$ cat src/rtl/disp_writer_if.sv
// disp_writer_if: request handshake plus display-bus outputs of disp_writer.
// The slave modport is the writer; the master modport is the requesting host.
interface disp_writer_if;
  logic        req_valid;
  logic        req_ready;
  logic [15:0] req_digits;
  logic [3:0]  req_dp;
  logic [3:0]  req_mask;
  logic [7:0]  ctrl;
  logic        busy;
  logic        done;

  modport master (
    output req_valid,
    output req_digits,
    output req_dp,
    output req_mask,
    input  req_ready,
    input  ctrl,
    input  busy,
    input  done
  );

  modport slave (
    input  req_valid,
    input  req_digits,
    input  req_dp,
    input  req_mask,
    output req_ready,
    output ctrl,
    output busy,
    output done
  );
endinterface

$ cat src/rtl/disp_writer.sv
// disp_writer: serialises masked 4-digit updates into strobed writes on the 8-bit ctrl bus.
// Defining DISP_WRITER_BCD_EN adds a 14-cycle binary-to-BCD front end (CONV state).
module disp_writer #(
  parameter int unsigned STB_LEN = 4,
  parameter int unsigned GAP_LEN = 2
) (
  input logic          clk,
  input logic          rst,
  disp_writer_if.slave io_bus
);

`ifdef DISP_WRITER_BCD_EN
  typedef enum logic [2:0] {StIdle, StConv, StSetup, StStrobe, StGap, StDone} state_e;
  localparam logic [7:0] CONV_LAST = 8'd13;
`else
  typedef enum logic [2:0] {StIdle, StSetup, StStrobe, StGap, StDone} state_e;
`endif
  localparam logic [7:0] STB_LAST = 8'(STB_LEN - 1);
  localparam logic [7:0] GAP_LAST = 8'(GAP_LEN - 1);

  state_e      r_state;
  state_e      w_state_next;
  logic [7:0]  r_cnt;
  logic [7:0]  w_cnt_next;
  logic [1:0]  r_slot;
  logic [3:0]  r_mask;
  logic [3:0]  r_dp;
  logic [15:0] r_digits;
  logic [7:0]  r_ctrl;
  logic [7:0]  w_ctrl_next;
  logic        r_busy;
  logic        r_done;
  logic        r_ready;
  logic        w_busy_next;
  logic        w_done_next;
  logic        w_ready_next;
  logic        w_accept;
  logic [3:0]  w_src_mask;
  logic [2:0]  w_search_from;
  logic        w_slot_found;
  logic [1:0]  w_slot_sel;
  logic [3:0]  w_nibble;

  assign w_accept      = io_bus.req_valid && r_ready;
  assign w_src_mask    = w_accept ? io_bus.req_mask : r_mask;
  assign w_search_from = (r_state == StGap) ? ({1'b0, r_slot} + 3'd1) : 3'd0;
  assign w_nibble      = r_digits[{r_slot, 2'b00} +: 4];

  // Lowest enabled slot at or above w_search_from; a 3-bit start of 4 means none left.
  always_comb begin
    w_slot_found = 1'b0;
    w_slot_sel   = 2'd0;
    for (int i = 3; i >= 0; i--) begin
      if (w_src_mask[i] && (3'(i) >= w_search_from)) begin
        w_slot_found = 1'b1;
        w_slot_sel   = 2'(i);
      end
    end
  end

`ifdef DISP_WRITER_BCD_EN
  logic [13:0] r_bin;
  logic [13:0] w_bin_sat;
  logic [15:0] w_bcd_adj;
  logic [15:0] w_bcd_shift;

  assign w_bin_sat = (io_bus.req_digits > 16'd9999) ? 14'd9999 : io_bus.req_digits[13:0];

  // One double-dabble step: add 3 to every nibble >= 5, then shift in the next binary bit.
  always_comb begin
    w_bcd_adj = r_digits;
    for (int i = 0; i < 4; i++) begin
      if (r_digits[4*i +: 4] >= 4'd5) begin
        w_bcd_adj[4*i +: 4] = r_digits[4*i +: 4] + 4'd3;
      end
    end
    w_bcd_shift = (w_bcd_adj << 1) | {15'd0, r_bin[13]};
  end
`endif

  // State and registered outputs
  always_ff @(posedge clk or posedge rst) begin
    if (rst) begin
      r_state <= StIdle;
      r_ctrl  <= 8'h80;
      r_busy  <= 1'b0;
      r_done  <= 1'b0;
      r_ready <= 1'b0;
    end else begin
      r_state <= w_state_next;
      r_ctrl  <= w_ctrl_next;
      r_busy  <= w_busy_next;
      r_done  <= w_done_next;
      r_ready <= w_ready_next;
    end
  end

  always_comb begin
    w_state_next = r_state;
    unique case (r_state)
      StIdle, StDone: begin
        if (w_accept) begin
`ifdef DISP_WRITER_BCD_EN
          w_state_next = StConv;
`else
          w_state_next = w_slot_found ? StSetup : StDone;
`endif
        end else begin
          w_state_next = StIdle;
        end
      end
`ifdef DISP_WRITER_BCD_EN
      StConv: begin
        if (r_cnt == CONV_LAST) w_state_next = w_slot_found ? StSetup : StDone;
      end
`endif
      StSetup:  w_state_next = StStrobe;
      StStrobe: if (r_cnt == STB_LAST) w_state_next = StGap;
      StGap: begin
        if (r_cnt == GAP_LAST) w_state_next = w_slot_found ? StSetup : StDone;
      end
      default:  w_state_next = StIdle;
    endcase
  end

  // Outputs lag the state by one register stage; ctrl[6:0] is frozen from SETUP onwards.
  always_comb begin
    w_ctrl_next  = 8'h80;
    w_busy_next  = 1'b0;
    w_done_next  = 1'b0;
    w_ready_next = 1'b0;
    unique case (r_state)
      StIdle: w_ready_next = !w_accept;
`ifdef DISP_WRITER_BCD_EN
      StConv: w_busy_next = 1'b1;
`endif
      StSetup: begin
        w_busy_next = 1'b1;
        w_ctrl_next = {1'b1, r_slot, r_dp[r_slot], w_nibble};
      end
      StStrobe: begin
        w_busy_next = 1'b1;
        w_ctrl_next = {1'b0, r_ctrl[6:0]};
      end
      StGap: begin
        w_busy_next = 1'b1;
        w_ctrl_next = {1'b1, r_ctrl[6:0]};
      end
      StDone: begin
        w_done_next  = 1'b1;
        w_ready_next = !w_accept;
      end
      default: ;
    endcase
  end

  assign w_cnt_next = (w_state_next != r_state) ? 8'd0 : (r_cnt + 8'd1);

  always_ff @(posedge clk or posedge rst) begin
    if (rst) begin
      r_cnt    <= 8'd0;
      r_slot   <= 2'd0;
      r_mask   <= 4'd0;
      r_dp     <= 4'd0;
      r_digits <= 16'd0;
`ifdef DISP_WRITER_BCD_EN
      r_bin    <= 14'd0;
`endif
    end else begin
      r_cnt <= w_cnt_next;
      if (w_state_next == StSetup) r_slot <= w_slot_sel;
      if (w_accept) begin
        r_mask <= io_bus.req_mask;
        r_dp   <= io_bus.req_dp;
`ifdef DISP_WRITER_BCD_EN
        r_digits <= 16'd0;
        r_bin    <= w_bin_sat;
`else
        r_digits <= io_bus.req_digits;
`endif
      end
`ifdef DISP_WRITER_BCD_EN
      else if (r_state == StConv) begin
        r_digits <= w_bcd_shift;
        r_bin    <= r_bin << 1;
      end
`endif
    end
  end

  assign io_bus.ctrl      = r_ctrl;
  assign io_bus.busy      = r_busy;
  assign io_bus.done      = r_done;
  assign io_bus.req_ready = r_ready;

endmodule

$ cat src/flat_wrapper.sv
// flat-port wrapper written by rule: the top's interface ports become plain ports
module disp_writer_flat 
#(
  parameter int unsigned STB_LEN = 4,
  parameter int unsigned GAP_LEN = 2
)
  (clk, rst, io_bus_req_valid, io_bus_req_digits, io_bus_req_dp, io_bus_req_mask, io_bus_req_ready, io_bus_ctrl, io_bus_busy, io_bus_done);
  disp_writer_if io_bus_i ();
  input logic clk;
  input logic rst;
  input wire logic [$bits(io_bus_i.req_valid)-1:0] io_bus_req_valid;
  input wire logic [$bits(io_bus_i.req_digits)-1:0] io_bus_req_digits;
  input wire logic [$bits(io_bus_i.req_dp)-1:0] io_bus_req_dp;
  input wire logic [$bits(io_bus_i.req_mask)-1:0] io_bus_req_mask;
  output wire logic [$bits(io_bus_i.req_ready)-1:0] io_bus_req_ready;
  output wire logic [$bits(io_bus_i.ctrl)-1:0] io_bus_ctrl;
  output wire logic [$bits(io_bus_i.busy)-1:0] io_bus_busy;
  output wire logic [$bits(io_bus_i.done)-1:0] io_bus_done;
  assign io_bus_i.req_valid = io_bus_req_valid;
  assign io_bus_i.req_digits = io_bus_req_digits;
  assign io_bus_i.req_dp = io_bus_req_dp;
  assign io_bus_i.req_mask = io_bus_req_mask;
  assign io_bus_req_ready = io_bus_i.req_ready;
  assign io_bus_ctrl = io_bus_i.ctrl;
  assign io_bus_busy = io_bus_i.busy;
  assign io_bus_done = io_bus_i.done;
  disp_writer #(.STB_LEN(STB_LEN), .GAP_LEN(GAP_LEN)) u_core (.clk(clk), .rst(rst), .io_bus(io_bus_i));
endmodule
$ cat config.mk
export PLATFORM = ihp-sg13g2
export DESIGN_NAME = disp_writer_flat
export DESIGN_NICKNAME = d
export VERILOG_FILES = /design/src/rtl/disp_writer_if.sv /design/src/rtl/disp_writer.sv /design/src/flat_wrapper.sv
export SDC_FILE = /design/constraint.sdc
export NUM_CORES = 1
export LEC_CHECK = 0
export BUFFER_PORTS_ARGS = -buffer_cell sg13g2_buf_2
export CORE_ASPECT_RATIO = 1.4
export CORE_UTILIZATION = 40
export DETAILED_ROUTE_END_ITERATION = 7
export GPL_TIMING_DRIVEN = 0
export PLACE_DENSITY_LB_ADDON = 0.3
export SETUP_SLACK_MARGIN = 0.02
export SYNTH_ARGS = -nofsm -noshare
export SYNTH_HDL_FRONTEND = slang
export SYNTH_SLANG_ARGS = --single-unit
export TNS_END_PERCENT = 100
$ cat constraint.sdc
create_clock -name clk -period 1.66 [get_ports clk]
set_input_delay 0.249 -clock clk [delete_from_list [all_inputs] [get_ports clk]]
set_output_delay 0.249 -clock clk [all_outputs]
set_load 0.02 [all_outputs]
==> results of run 1 <==
==> flip-flops by register name, indices dropped and copies added (netlist names) <==
signal / flops
u_core.r_dp: 4
u_core.io_bus.done: 1
u_core.io_bus.ctrl: 8
u_core.r_slot: 2
u_core.io_bus.busy: 1
u_core.r_digits: 16
u_core.r_mask: 4
u_core.r_state: 3
u_core.io_bus.req_ready: 1
u_core.r_cnt: 8
==> path summary, 6_finish.rpt <==
check / from / endpoint / slack [ns] / cells past startpoint
max: u_core.io_bus.req_ready$_DFF_PP0_ / u_core.r_cnt[5]$_DFF_PP0_ / 0.18 / 8
min: io_bus_req_digits[0] / u_core.r_digits[0]$_DFFE_PP0P_ / 0.20 / 2
max reg2reg: u_core.io_bus.req_ready$_DFF_PP0_ / u_core.r_cnt[5]$_DFF_PP0_ / 0.18 / 8
min reg2reg: u_core.r_digits[13]$_DFFE_PP0P_ / u_core.r_digits[13]$_DFFE_PP0P_ / 0.32 / 1
max in group asynchronous: rst / u_core.r_dp[0]$_DFFE_PP0P_ / 0.75 / 5
min in group asynchronous: rst / u_core.r_mask[3]$_DFF_PP0_ / 0.36 / 3
==> cells in the final DEF, fill, tap and decap left out, drive strengths merged <==
master / Yosys / final
nor2b: 10 / 10
and3: 2 / 2
nor3: 1 / 1
inv: 6 / 6
nand2b: 5 / 5
mux4: 5 / 5
a22oi: 9 / 9
o21ai: 5 / 5
a221oi: 3 / 3
xnor2: 4 / 4
nor2: 23 / 23
dfrbpq: 48 / 48
nand2: 5 / 5
nor4: 9 / 9
and2: 4 / 4
nand3: 1 / 1
or2: 2 / 2
a21oi: 6 / 6
xor2: 3 / 3
mux2: 27 / 27
and4: 1 / 1
nand4: 3 / 3
buf: 9 / 72
==> power breakdown <==
part	switching, mW	internal (mW)
Sequential	0.195	2.21
Clock	0.238	0.199
Combinational	0.532	0.637
Total	0.966	3.05
==> metal layers <==
layer | wire [microns] | global-route usage, %
Metal2 | 4051 | 14.43
Metal3 | 2904 | 8.121
Metal4 | 80 | 0
Metal5 | 0 | 0
==> final cells by class <==
class | instances | share of cell area (%)
buffer | 9 | 1.781
sequential | 48 | 50.17
multi-input combinational | 128 | 34.73
clock buffer | 9 | 2.787
timing repair buffer | 54 | 9.834
inverter | 6 | 0.6969
==> stage by stage <==
stage	setup TNS [ns]	utilization (%)
floorplan	0	-
global placement	-0.09880	44.51
detailed placement	-0.1938	45.60
CTS	0	46.91
global route	0	47.07
finish	0	47.07
==> critical path: stages (launching register included) <==
cell,delay [ns]
dfrbpq_1,0.20
nand2_2,0.10
buf_8,0.10
buf_2,0.13
mux2_1,0.16
o21ai_1,0.05
a22oi_1,0.20
a21oi_2,0.19
nor4_1,0.20
==> cells in the mapped netlist <==
library cell,count
and4_1,1
nand2_1,4
or2_1,2
dfrbpq_1,48
a21oi_2,1
mux2_1,26
xor2_1,3
and2_1,4
nand4_1,3
nor4_2,1
buf_1,7
nand2b_1,5
nor3_1,1
nor4_1,8
o21ai_1,5
a22oi_1,9
nand3_1,1
mux4_1,5
a221oi_1,3
nor2b_1,10
xnor2_1,4
mux2_2,1
and3_1,2
nand2_2,1
inv_1,6
nor2_1,23
buf_2,1
a21oi_1,5
buf_8,1
==> repair_timing <==
item	CTS	global route
setup buffers	0	2
resized for setup	0	1
endpoints found under the setup margin	0	7
==> cells by family after synthesis <==
kind of cell / Yosys count / share of synthesized area [%]
and+or+nand+nor: 66 / 14.58
xor gates and xnor gates: 7 / 2.481
buffers and inverters: 15 / 2.836
muxes: 32 / 16.66
DFF: 48 / 57.43
AOI/OAI and AO/OA: 23 / 6.018
==> metrics, run 1 <==
final instance area=4687 sq um; Static Leak=355.3 nW; synthesized area per cell=21.44 sq um; # setup viols final=0; #FFs+latches synth=48; top-area cell type share of the netlist area=57.43%; DRT Pass-1 Iters=4; DR vias/cell=6.299; Warnings, synthesis=1; Placed Cells=243; largest net degree at the start of global routing=9; # IOs=38; Fin. Hold Viols=0; DR vias=1600; antenna viol nets, final=0; total core area=9956 sq um; total wire length=7.037 mm; max_cap viols=0; CTS Buf Count=9; WHS=0.2027 ns; outcome=completed; clock tree sinks=48; synthesized instance count=191; pins over their fanout limit=0; pre-CTS setup slack=-0.06646 ns; die height=154.7 microns; Power Density=856.0 nW/um^2; Worst setup EP type=register; worst skew pair latency=0.23 ns; input/output buffers=37; Tightest Pin Transition=0.3249 ns; initial antenna violation count=0; fin nets=283; CTS H-tree lvls=3; Arr. time, crit path=1.56 ns; register area=2351 sq um; ranking of synthesized cells by area=dfrbpq_1 (57%), mux2_1 (12%), mux4_1 (4.7%); Tmin final=1.481 ns; HPWL Detailed=5.445 mm; Clock Pin Slew Worst Setup and Hold Paths=0.05 ns; Die X=120.5 microns; fin crit share=89.23%; Pwr Total=4.012 mW; Antenna diodes=0; Post-Layout Cell Count=254; initial DRC count=77; synthesis-to-layout area growth=14.44%; dpl cell area=4540 sq um; clock root buffer=buf_4; Fillers=582; max frequency=675.1 MHz; WL/cell=27.70 microns; TritonCTS clock tree=built; syn nets=218; Tapcells=0; worst-path fanout max=8; Hold Path Class=primary input to register; Worst setup SP type=register; CTS Hold Bufs=0; Yosys cell types=29; Cell Area, Synth=4095 sq um; proportion of layout cells with a drive suffix above 1=20.87%; Worst Path Required=1.74 ns; Slew Viols, Final=0; Fin Clk Skew=0.003595 ns; row count=31; RSZ-0062 raised after global routing=false; DRC=0; gr ovfl total=0; Peak VDD IR=0.006292 V; Setup CP Type=register to register; global-route wire length before repair=11.04 mm; Initial Utilization=41.13%; post-synthesis sequential area ratio=57.43%; area occupied by multi-input gates=1628 sq um; vias in the first global route=1720; Relative slew margins=87.04%; full die area=18650 sq um; setup slack after layout=0.1788 ns; aggregate global-route resource usage=5.474%; cell taking the most area after synthesis=dfrbpq_1; routability congestion estimate=0.4877; clock tree buffer depth=2
No activity file was read; power rests on OpenSTA's default activity.
==> inputs of run 2 (changes only) <==
Settings changed: CORE_ASPECT_RATIO 1.4 to default.
==> run 2 against run 1 <==
  * Sequential power is essentially flat
  * Global-route usage is essentially flat
  * Die area shrank 0.54%
  * Sequential share of layout area shrank 0.23 points
  * Critical endpoint is now u_core.r_cnt[6]$_DFF_PP0_
==> metrics, run 2 (same netlist as run 1, synthesis figures left out) <==
Metal2 wire length=3.712 mm; Static Leak=350.1 nW; Slew Viols, Final=0; Peak VDD IR=0.007682 V; # IOs=38; Tmin final=1.501 ns; max frequency=666.2 MHz; Initial Utilization=41.34%; final instance area=4708 sq um; DRT Pass-1 Iters=4; HPWL Detailed=5.413 mm; Worst setup EP type=register; TritonCTS clock tree=built; Antenna diodes=0; register-to-register setup slack=0.16 ns; row count=26; Fin. Hold Viols=0; input/output buffers=37; commonest cells after routing, fill and taps aside=dfrbpq_1 (48), buf_2 (39), buf_1 (26), mux2_1 (26), nor2_1 (23); Tapcells=0; critical path's slowest cell=dfrbpq_1; total wire length=7.044 mm; routability congestion estimate=0.5041; max_cap viols=0; clock tree buffer depth=2; antenna viol nets, final=0; CTS Hold Bufs=0; setup slack after layout=0.1589 ns; aggregate global-route resource usage=5.522%; fin nets=286; Metal3 wire len=3.213 mm; outcome=completed; DRC=0; vias in the first global route=1718; RSZ-0062 raised after global routing=false; global-route wire length before repair=10.88 mm; WL/cell=27.41 microns; Arr. time, crit path=1.59 ns; CTS Buf Count=9; DR vias=1578; total core area=9907 sq um; Worst Path Required=1.75 ns; DR vias/cell=6.140; clock tree sinks=48; Fin Clk Skew=0.006410 ns; gr ovfl total=0; Clock Pin Slew Worst Setup and Hold Paths=0.05 ns; Tightest Pin Transition=0.3251 ns; fin crit share=90.43%; Cell Chain, Critical Path=nand2_2, buf_8, buf_2, mux2_1, o21ai_1, a22oi_1, a21oi_2, buf_1, nor4_1; Relative slew margins=87.03%; worst skew pair latency=0.23 ns; Setup CP Type=register to register; die height=136.2 microns; initial antenna violation count=0; clock root buffer=buf_4; worst-path fanout max=8; Most flops, register=u_core.r_digits; max incr delay on CP=0.21 ns; largest net degree at the start of global routing=9; full die area=18550 sq um; WL Metal4=118 microns; Die X=136.2 microns; Util after Layout=47.53%; synthesis-to-layout area growth=14.98%; commonest non-fill, non-tap cell in the layout=dfrbpq_1; pins over their fanout limit=0; max reg flops=16; # setup viols final=0; dpl cell area=4540 sq um; Worst setup SP type=register; pre-CTS setup slack=-0.06884 ns; highest metal used=Metal4; initial DRC count=71; proportion of layout cells with a drive suffix above 1=20.62%; CTS H-tree lvls=3; Power Density=852.7 nW/um^2; Hold Path Class=primary input to register
run 2: repair_timing:
item | 4_1_cts | 5_1_grt
setup endpoints to repair | 0 | 7
setup buffers | 0 | 5
resized for setup | 0 | 1
run 2: final timing paths:
path	from	end	cells after the start
max in group asynchronous	rst	u_core.r_dp[1]$_DFFE_PP0P_	5
min in group asynchronous	rst	u_core.r_slot[1]$_DFFE_PP0P_	2
hold reg to reg	u_core.r_digits[0]$_DFFE_PP0P_	u_core.r_digits[0]$_DFFE_PP0P_	1
hold / removal	io_bus_req_digits[11]	u_core.r_digits[11]$_DFFE_PP0P_	2
setup / recovery	u_core.io_bus.req_ready$_DFF_PP0_	u_core.r_cnt[6]$_DFF_PP0_	9
setup reg to reg	u_core.io_bus.req_ready$_DFF_PP0_	u_core.r_cnt[6]$_DFF_PP0_	9
run 2: per-layer routing:
layer   GRT usage, %  vias to the layer above
Metal2         13.77                      692
Metal3         8.872                       21
Metal1             -                      865
Metal4             0                        0
Metal5             0                        -
run 2: layout make-up:
type	instances	area [sq um]
clock buffer	9	130.6
inverter	6	32.66
buffer	9	83.46
multi-input combinational	128	1628
fill	574	5198
timing repair buffer	57	482.6
sequential	48	2351
run 2: per-stage QoR:
stage	hold slack, ns	TNS, ns	power, mW	instances
after floorplan	0.2988	0	3.254	191
after global placement	0.3084	0	3.526	228
after detailed placement	0.3110	-0.2211	3.585	243
after CTS	0.1951	0	4.023	252
after global routing	0.1803	0	4.237	257
final	0.2041	0	4.015	257
run 2: where the power goes:
part           total (mW)  internal (mW)  switching, mW
logic                1.18          0.642          0.535
clock network       0.438          0.199          0.238
registers            2.40           2.21          0.189
run 2: worst max-delay path: cells and delay by family, from the launching register on:
family | cells | cell delay (ns)
simple gates | 2 | 0.22
flops | 1 | 0.21
compound gates | 3 | 0.45
buf+inv | 3 | 0.33
mux | 1 | 0.16
==> inputs of run 3 (changes only) <==
Settings changed: BUFFER_PORTS_ARGS -buffer_cell sg13g2_buf_2 to default, DONT_BUFFER_PORTS from default to 1, GPL_ROUTABILITY_DRIVEN from default to 0.
==> run 3 against run 2 <==
  * Core utilization fell by 3.7 points
  * Sequential power grew 2%
  * Critical path depth shrank 1
  * Critical path type unchanged
  * Largest cell class unchanged
==> metrics, run 3 (same netlist as run 1, synthesis figures left out) <==
clock tree buffer depth=2; total core area=9907 sq um; total wire length=6.629 mm; Relative slew margins=87.49%; max frequency=691.0 MHz; proportion of layout cells with a drive suffix above 1=7.407%; WHS=0.1440 ns; worst skew pair latency=0.23 ns; antenna viol nets, final=0; max reg flops=16; HPWL Detailed=5.135 mm; Static Leak=369.3 nW; clock share of power=11.1%; full die area=18550 sq um; Cell Chain, Critical Path=nand2_2, buf_8, buf_2, mux2_1, o21ai_1, a22oi_1, a21oi_2, nor4_1; Fillers=582; max incr delay on CP=0.26 ns; Hold EP=u_core.r_digits[11]$_DFFE_PP0P_; TritonCTS clock tree=built; register area=2351 sq um; Fin Clk Skew=0.004757 ns; CTS H-tree lvls=3; # setup viols final=0; worst-path fanout max=8; register-to-register setup slack=0.21 ns; CTS Buf Count=9; initial antenna violation count=0; WL/cell=30.69 microns; pins over their fanout limit=0; synthesis-to-layout area growth=6.070%; input/output buffers=0; RR Endpoint=u_core.r_cnt[5]$_DFF_PP0_; Arr. time, crit path=1.53 ns; clock root buffer=buf_4; Switching Share=23.52%; Tmin final=1.447 ns; outcome=completed; CTS Hold Bufs=0; Die X=136.2 microns; commonest non-fill, non-tap cell in the layout=dfrbpq_1; Post-Layout Cell Count=216; largest net degree at the start of global routing=9; Hold Path Class=primary input to register; max_cap viols=0; initial DRC count=61; die height=136.2 microns; # IOs=38; power share of the sequential group=62.6%; Power Density=898.9 nW/um^2; global-route wire length before repair=10.14 mm; commonest cells after routing, fill and taps aside=dfrbpq_1 (48), mux2_1 (26), nor2_1 (23); setup slack after layout=0.2128 ns; DRC=0; aggregate global-route resource usage=5.278%; Most flops, register=u_core.r_digits; Tapcells=0; critical path's slowest cell=dfrbpq_1; clock tree sinks=48; fin nets=245; Tightest Pin Transition=0.3138 ns; Int Pwr=2.986 mW; Pwr Total=3.904 mW; DR vias/cell=6.509; r2r startpoint=u_core.io_bus.req_ready$_DFF_PP0_; row count=26; Clock Pin Slew Worst Setup and Hold Paths=0.04 ns; Initial Utilization=41.34%; area occupied by multi-input gates=1628 sq um; Worst Path Required=1.75 ns; setup tns final=0 ns; Antenna diodes=0; Combinational Power Share=26.3%; min-delay src=io_bus_req_digits[11]; DRT Pass-1 Iters=4; Setup CP Type=register to register; switching pwr=0.9184 mW; Slew Viols, Final=0; DR vias=1406; Worst setup SP type=register; Fin. Hold Viols=0; RSZ-0062 raised after global routing=false; pre-CTS setup slack=0.03509 ns; Worst setup EP type=register; Hold Path Depth=1; fin crit share=87.18%; worst reg2reg path depth=8; Placed Cells=206; vias in the first global route=1476; Peak VDD IR=0.005833 V; gr ovfl total=0
==> run 3: cell count changes in the layout (fill, tap and decap cells not counted) <==
cell	delta
buf_1	-4
buf_2	-37
==> run 3: what timing repair did <==
item,in CTS,in global routing
pin swaps,2,1
endpoints found under the setup margin,2,5
gates cloned,0,0
setup buffers,1,0
hold endpoints to repair,0,0
resized for setup,0,1
==> run 3: area by class of cell <==
cell class / count / share of cell area, %
Clock buffer: 9 / 3.008
Timing Repair Buffer: 16 / 2.715
Multi-Input combinational cell: 128 / 37.47
Inverter: 6 / 0.7519
Buffer: 9 / 1.921
Sequential cell: 48 / 54.14
==> run 3: worst max-delay path by stage <==
stage | from | to | cells past startpoint | slack, ns
after detailed placement | u_core.io_bus.req_ready$_DFF_PP0_ | u_core.r_cnt[4]$_DFF_PP0_ | 8 | 0.04
after global routing | u_core.io_bus.req_ready$_DFF_PP0_ | u_core.r_cnt[0]$_DFF_PP0_ | 8 | 0.05
after global placement | rst | u_core.r_mask[2]$_DFF_PP0_ | 1 | 0.08
after floorplan | rst | u_core.io_bus.busy$_DFF_PP0_ | 1 | 0.36
after CTS | u_core.io_bus.req_ready$_DFF_PP0_ | u_core.r_cnt[4]$_DFF_PP0_ | 8 | 0.11
final | u_core.io_bus.req_ready$_DFF_PP0_ | u_core.r_cnt[5]$_DFF_PP0_ | 8 | 0.21
==> run 3: worst max-delay path: cells and delay by family, from the launching register on <==
kind                   cells  cell delay, ns
DFF                        1            0.26
muxes                      1            0.16
and+or+nand+nor            2            0.29
AOI/OAI and AO/OA          3            0.37
buffers and inverters      2            0.23
==> run 3: through the flow <==
stage	cell area, sq um	util, %
after floorplan	4095	-
after global placement	4095	41.34
after detailed placement	4204	42.44
after CTS	4342	43.83
after global routing	4344	43.85
final	4344	43.85
==> run 3: power by group through the flow <==
stage / logic, mW / clock network [mW] / registers [mW]
6_report: 1.03 / 0.433 / 2.44
5_1_grt: 1.13 / 0.486 / 2.50
4_1_cts: 1.03 / 0.443 / 2.46
3_5_place_dp: 1.02 / 0 / 2.48
3_3_place_gp: 0.981 / 0 / 2.48
2_1_floorplan: 0.851 / 0 / 2.40
==> run 3: layer usage <==
metal | global-route usage [%] | vias to the layer above | wire (microns)
Metal4 | 0 | 0 | 72
Metal5 | 0 | - | 0
Metal1 | - | 782 | -
Metal3 | 8.716 | 13 | 3110
Metal2 | 12.86 | 611 | 3446
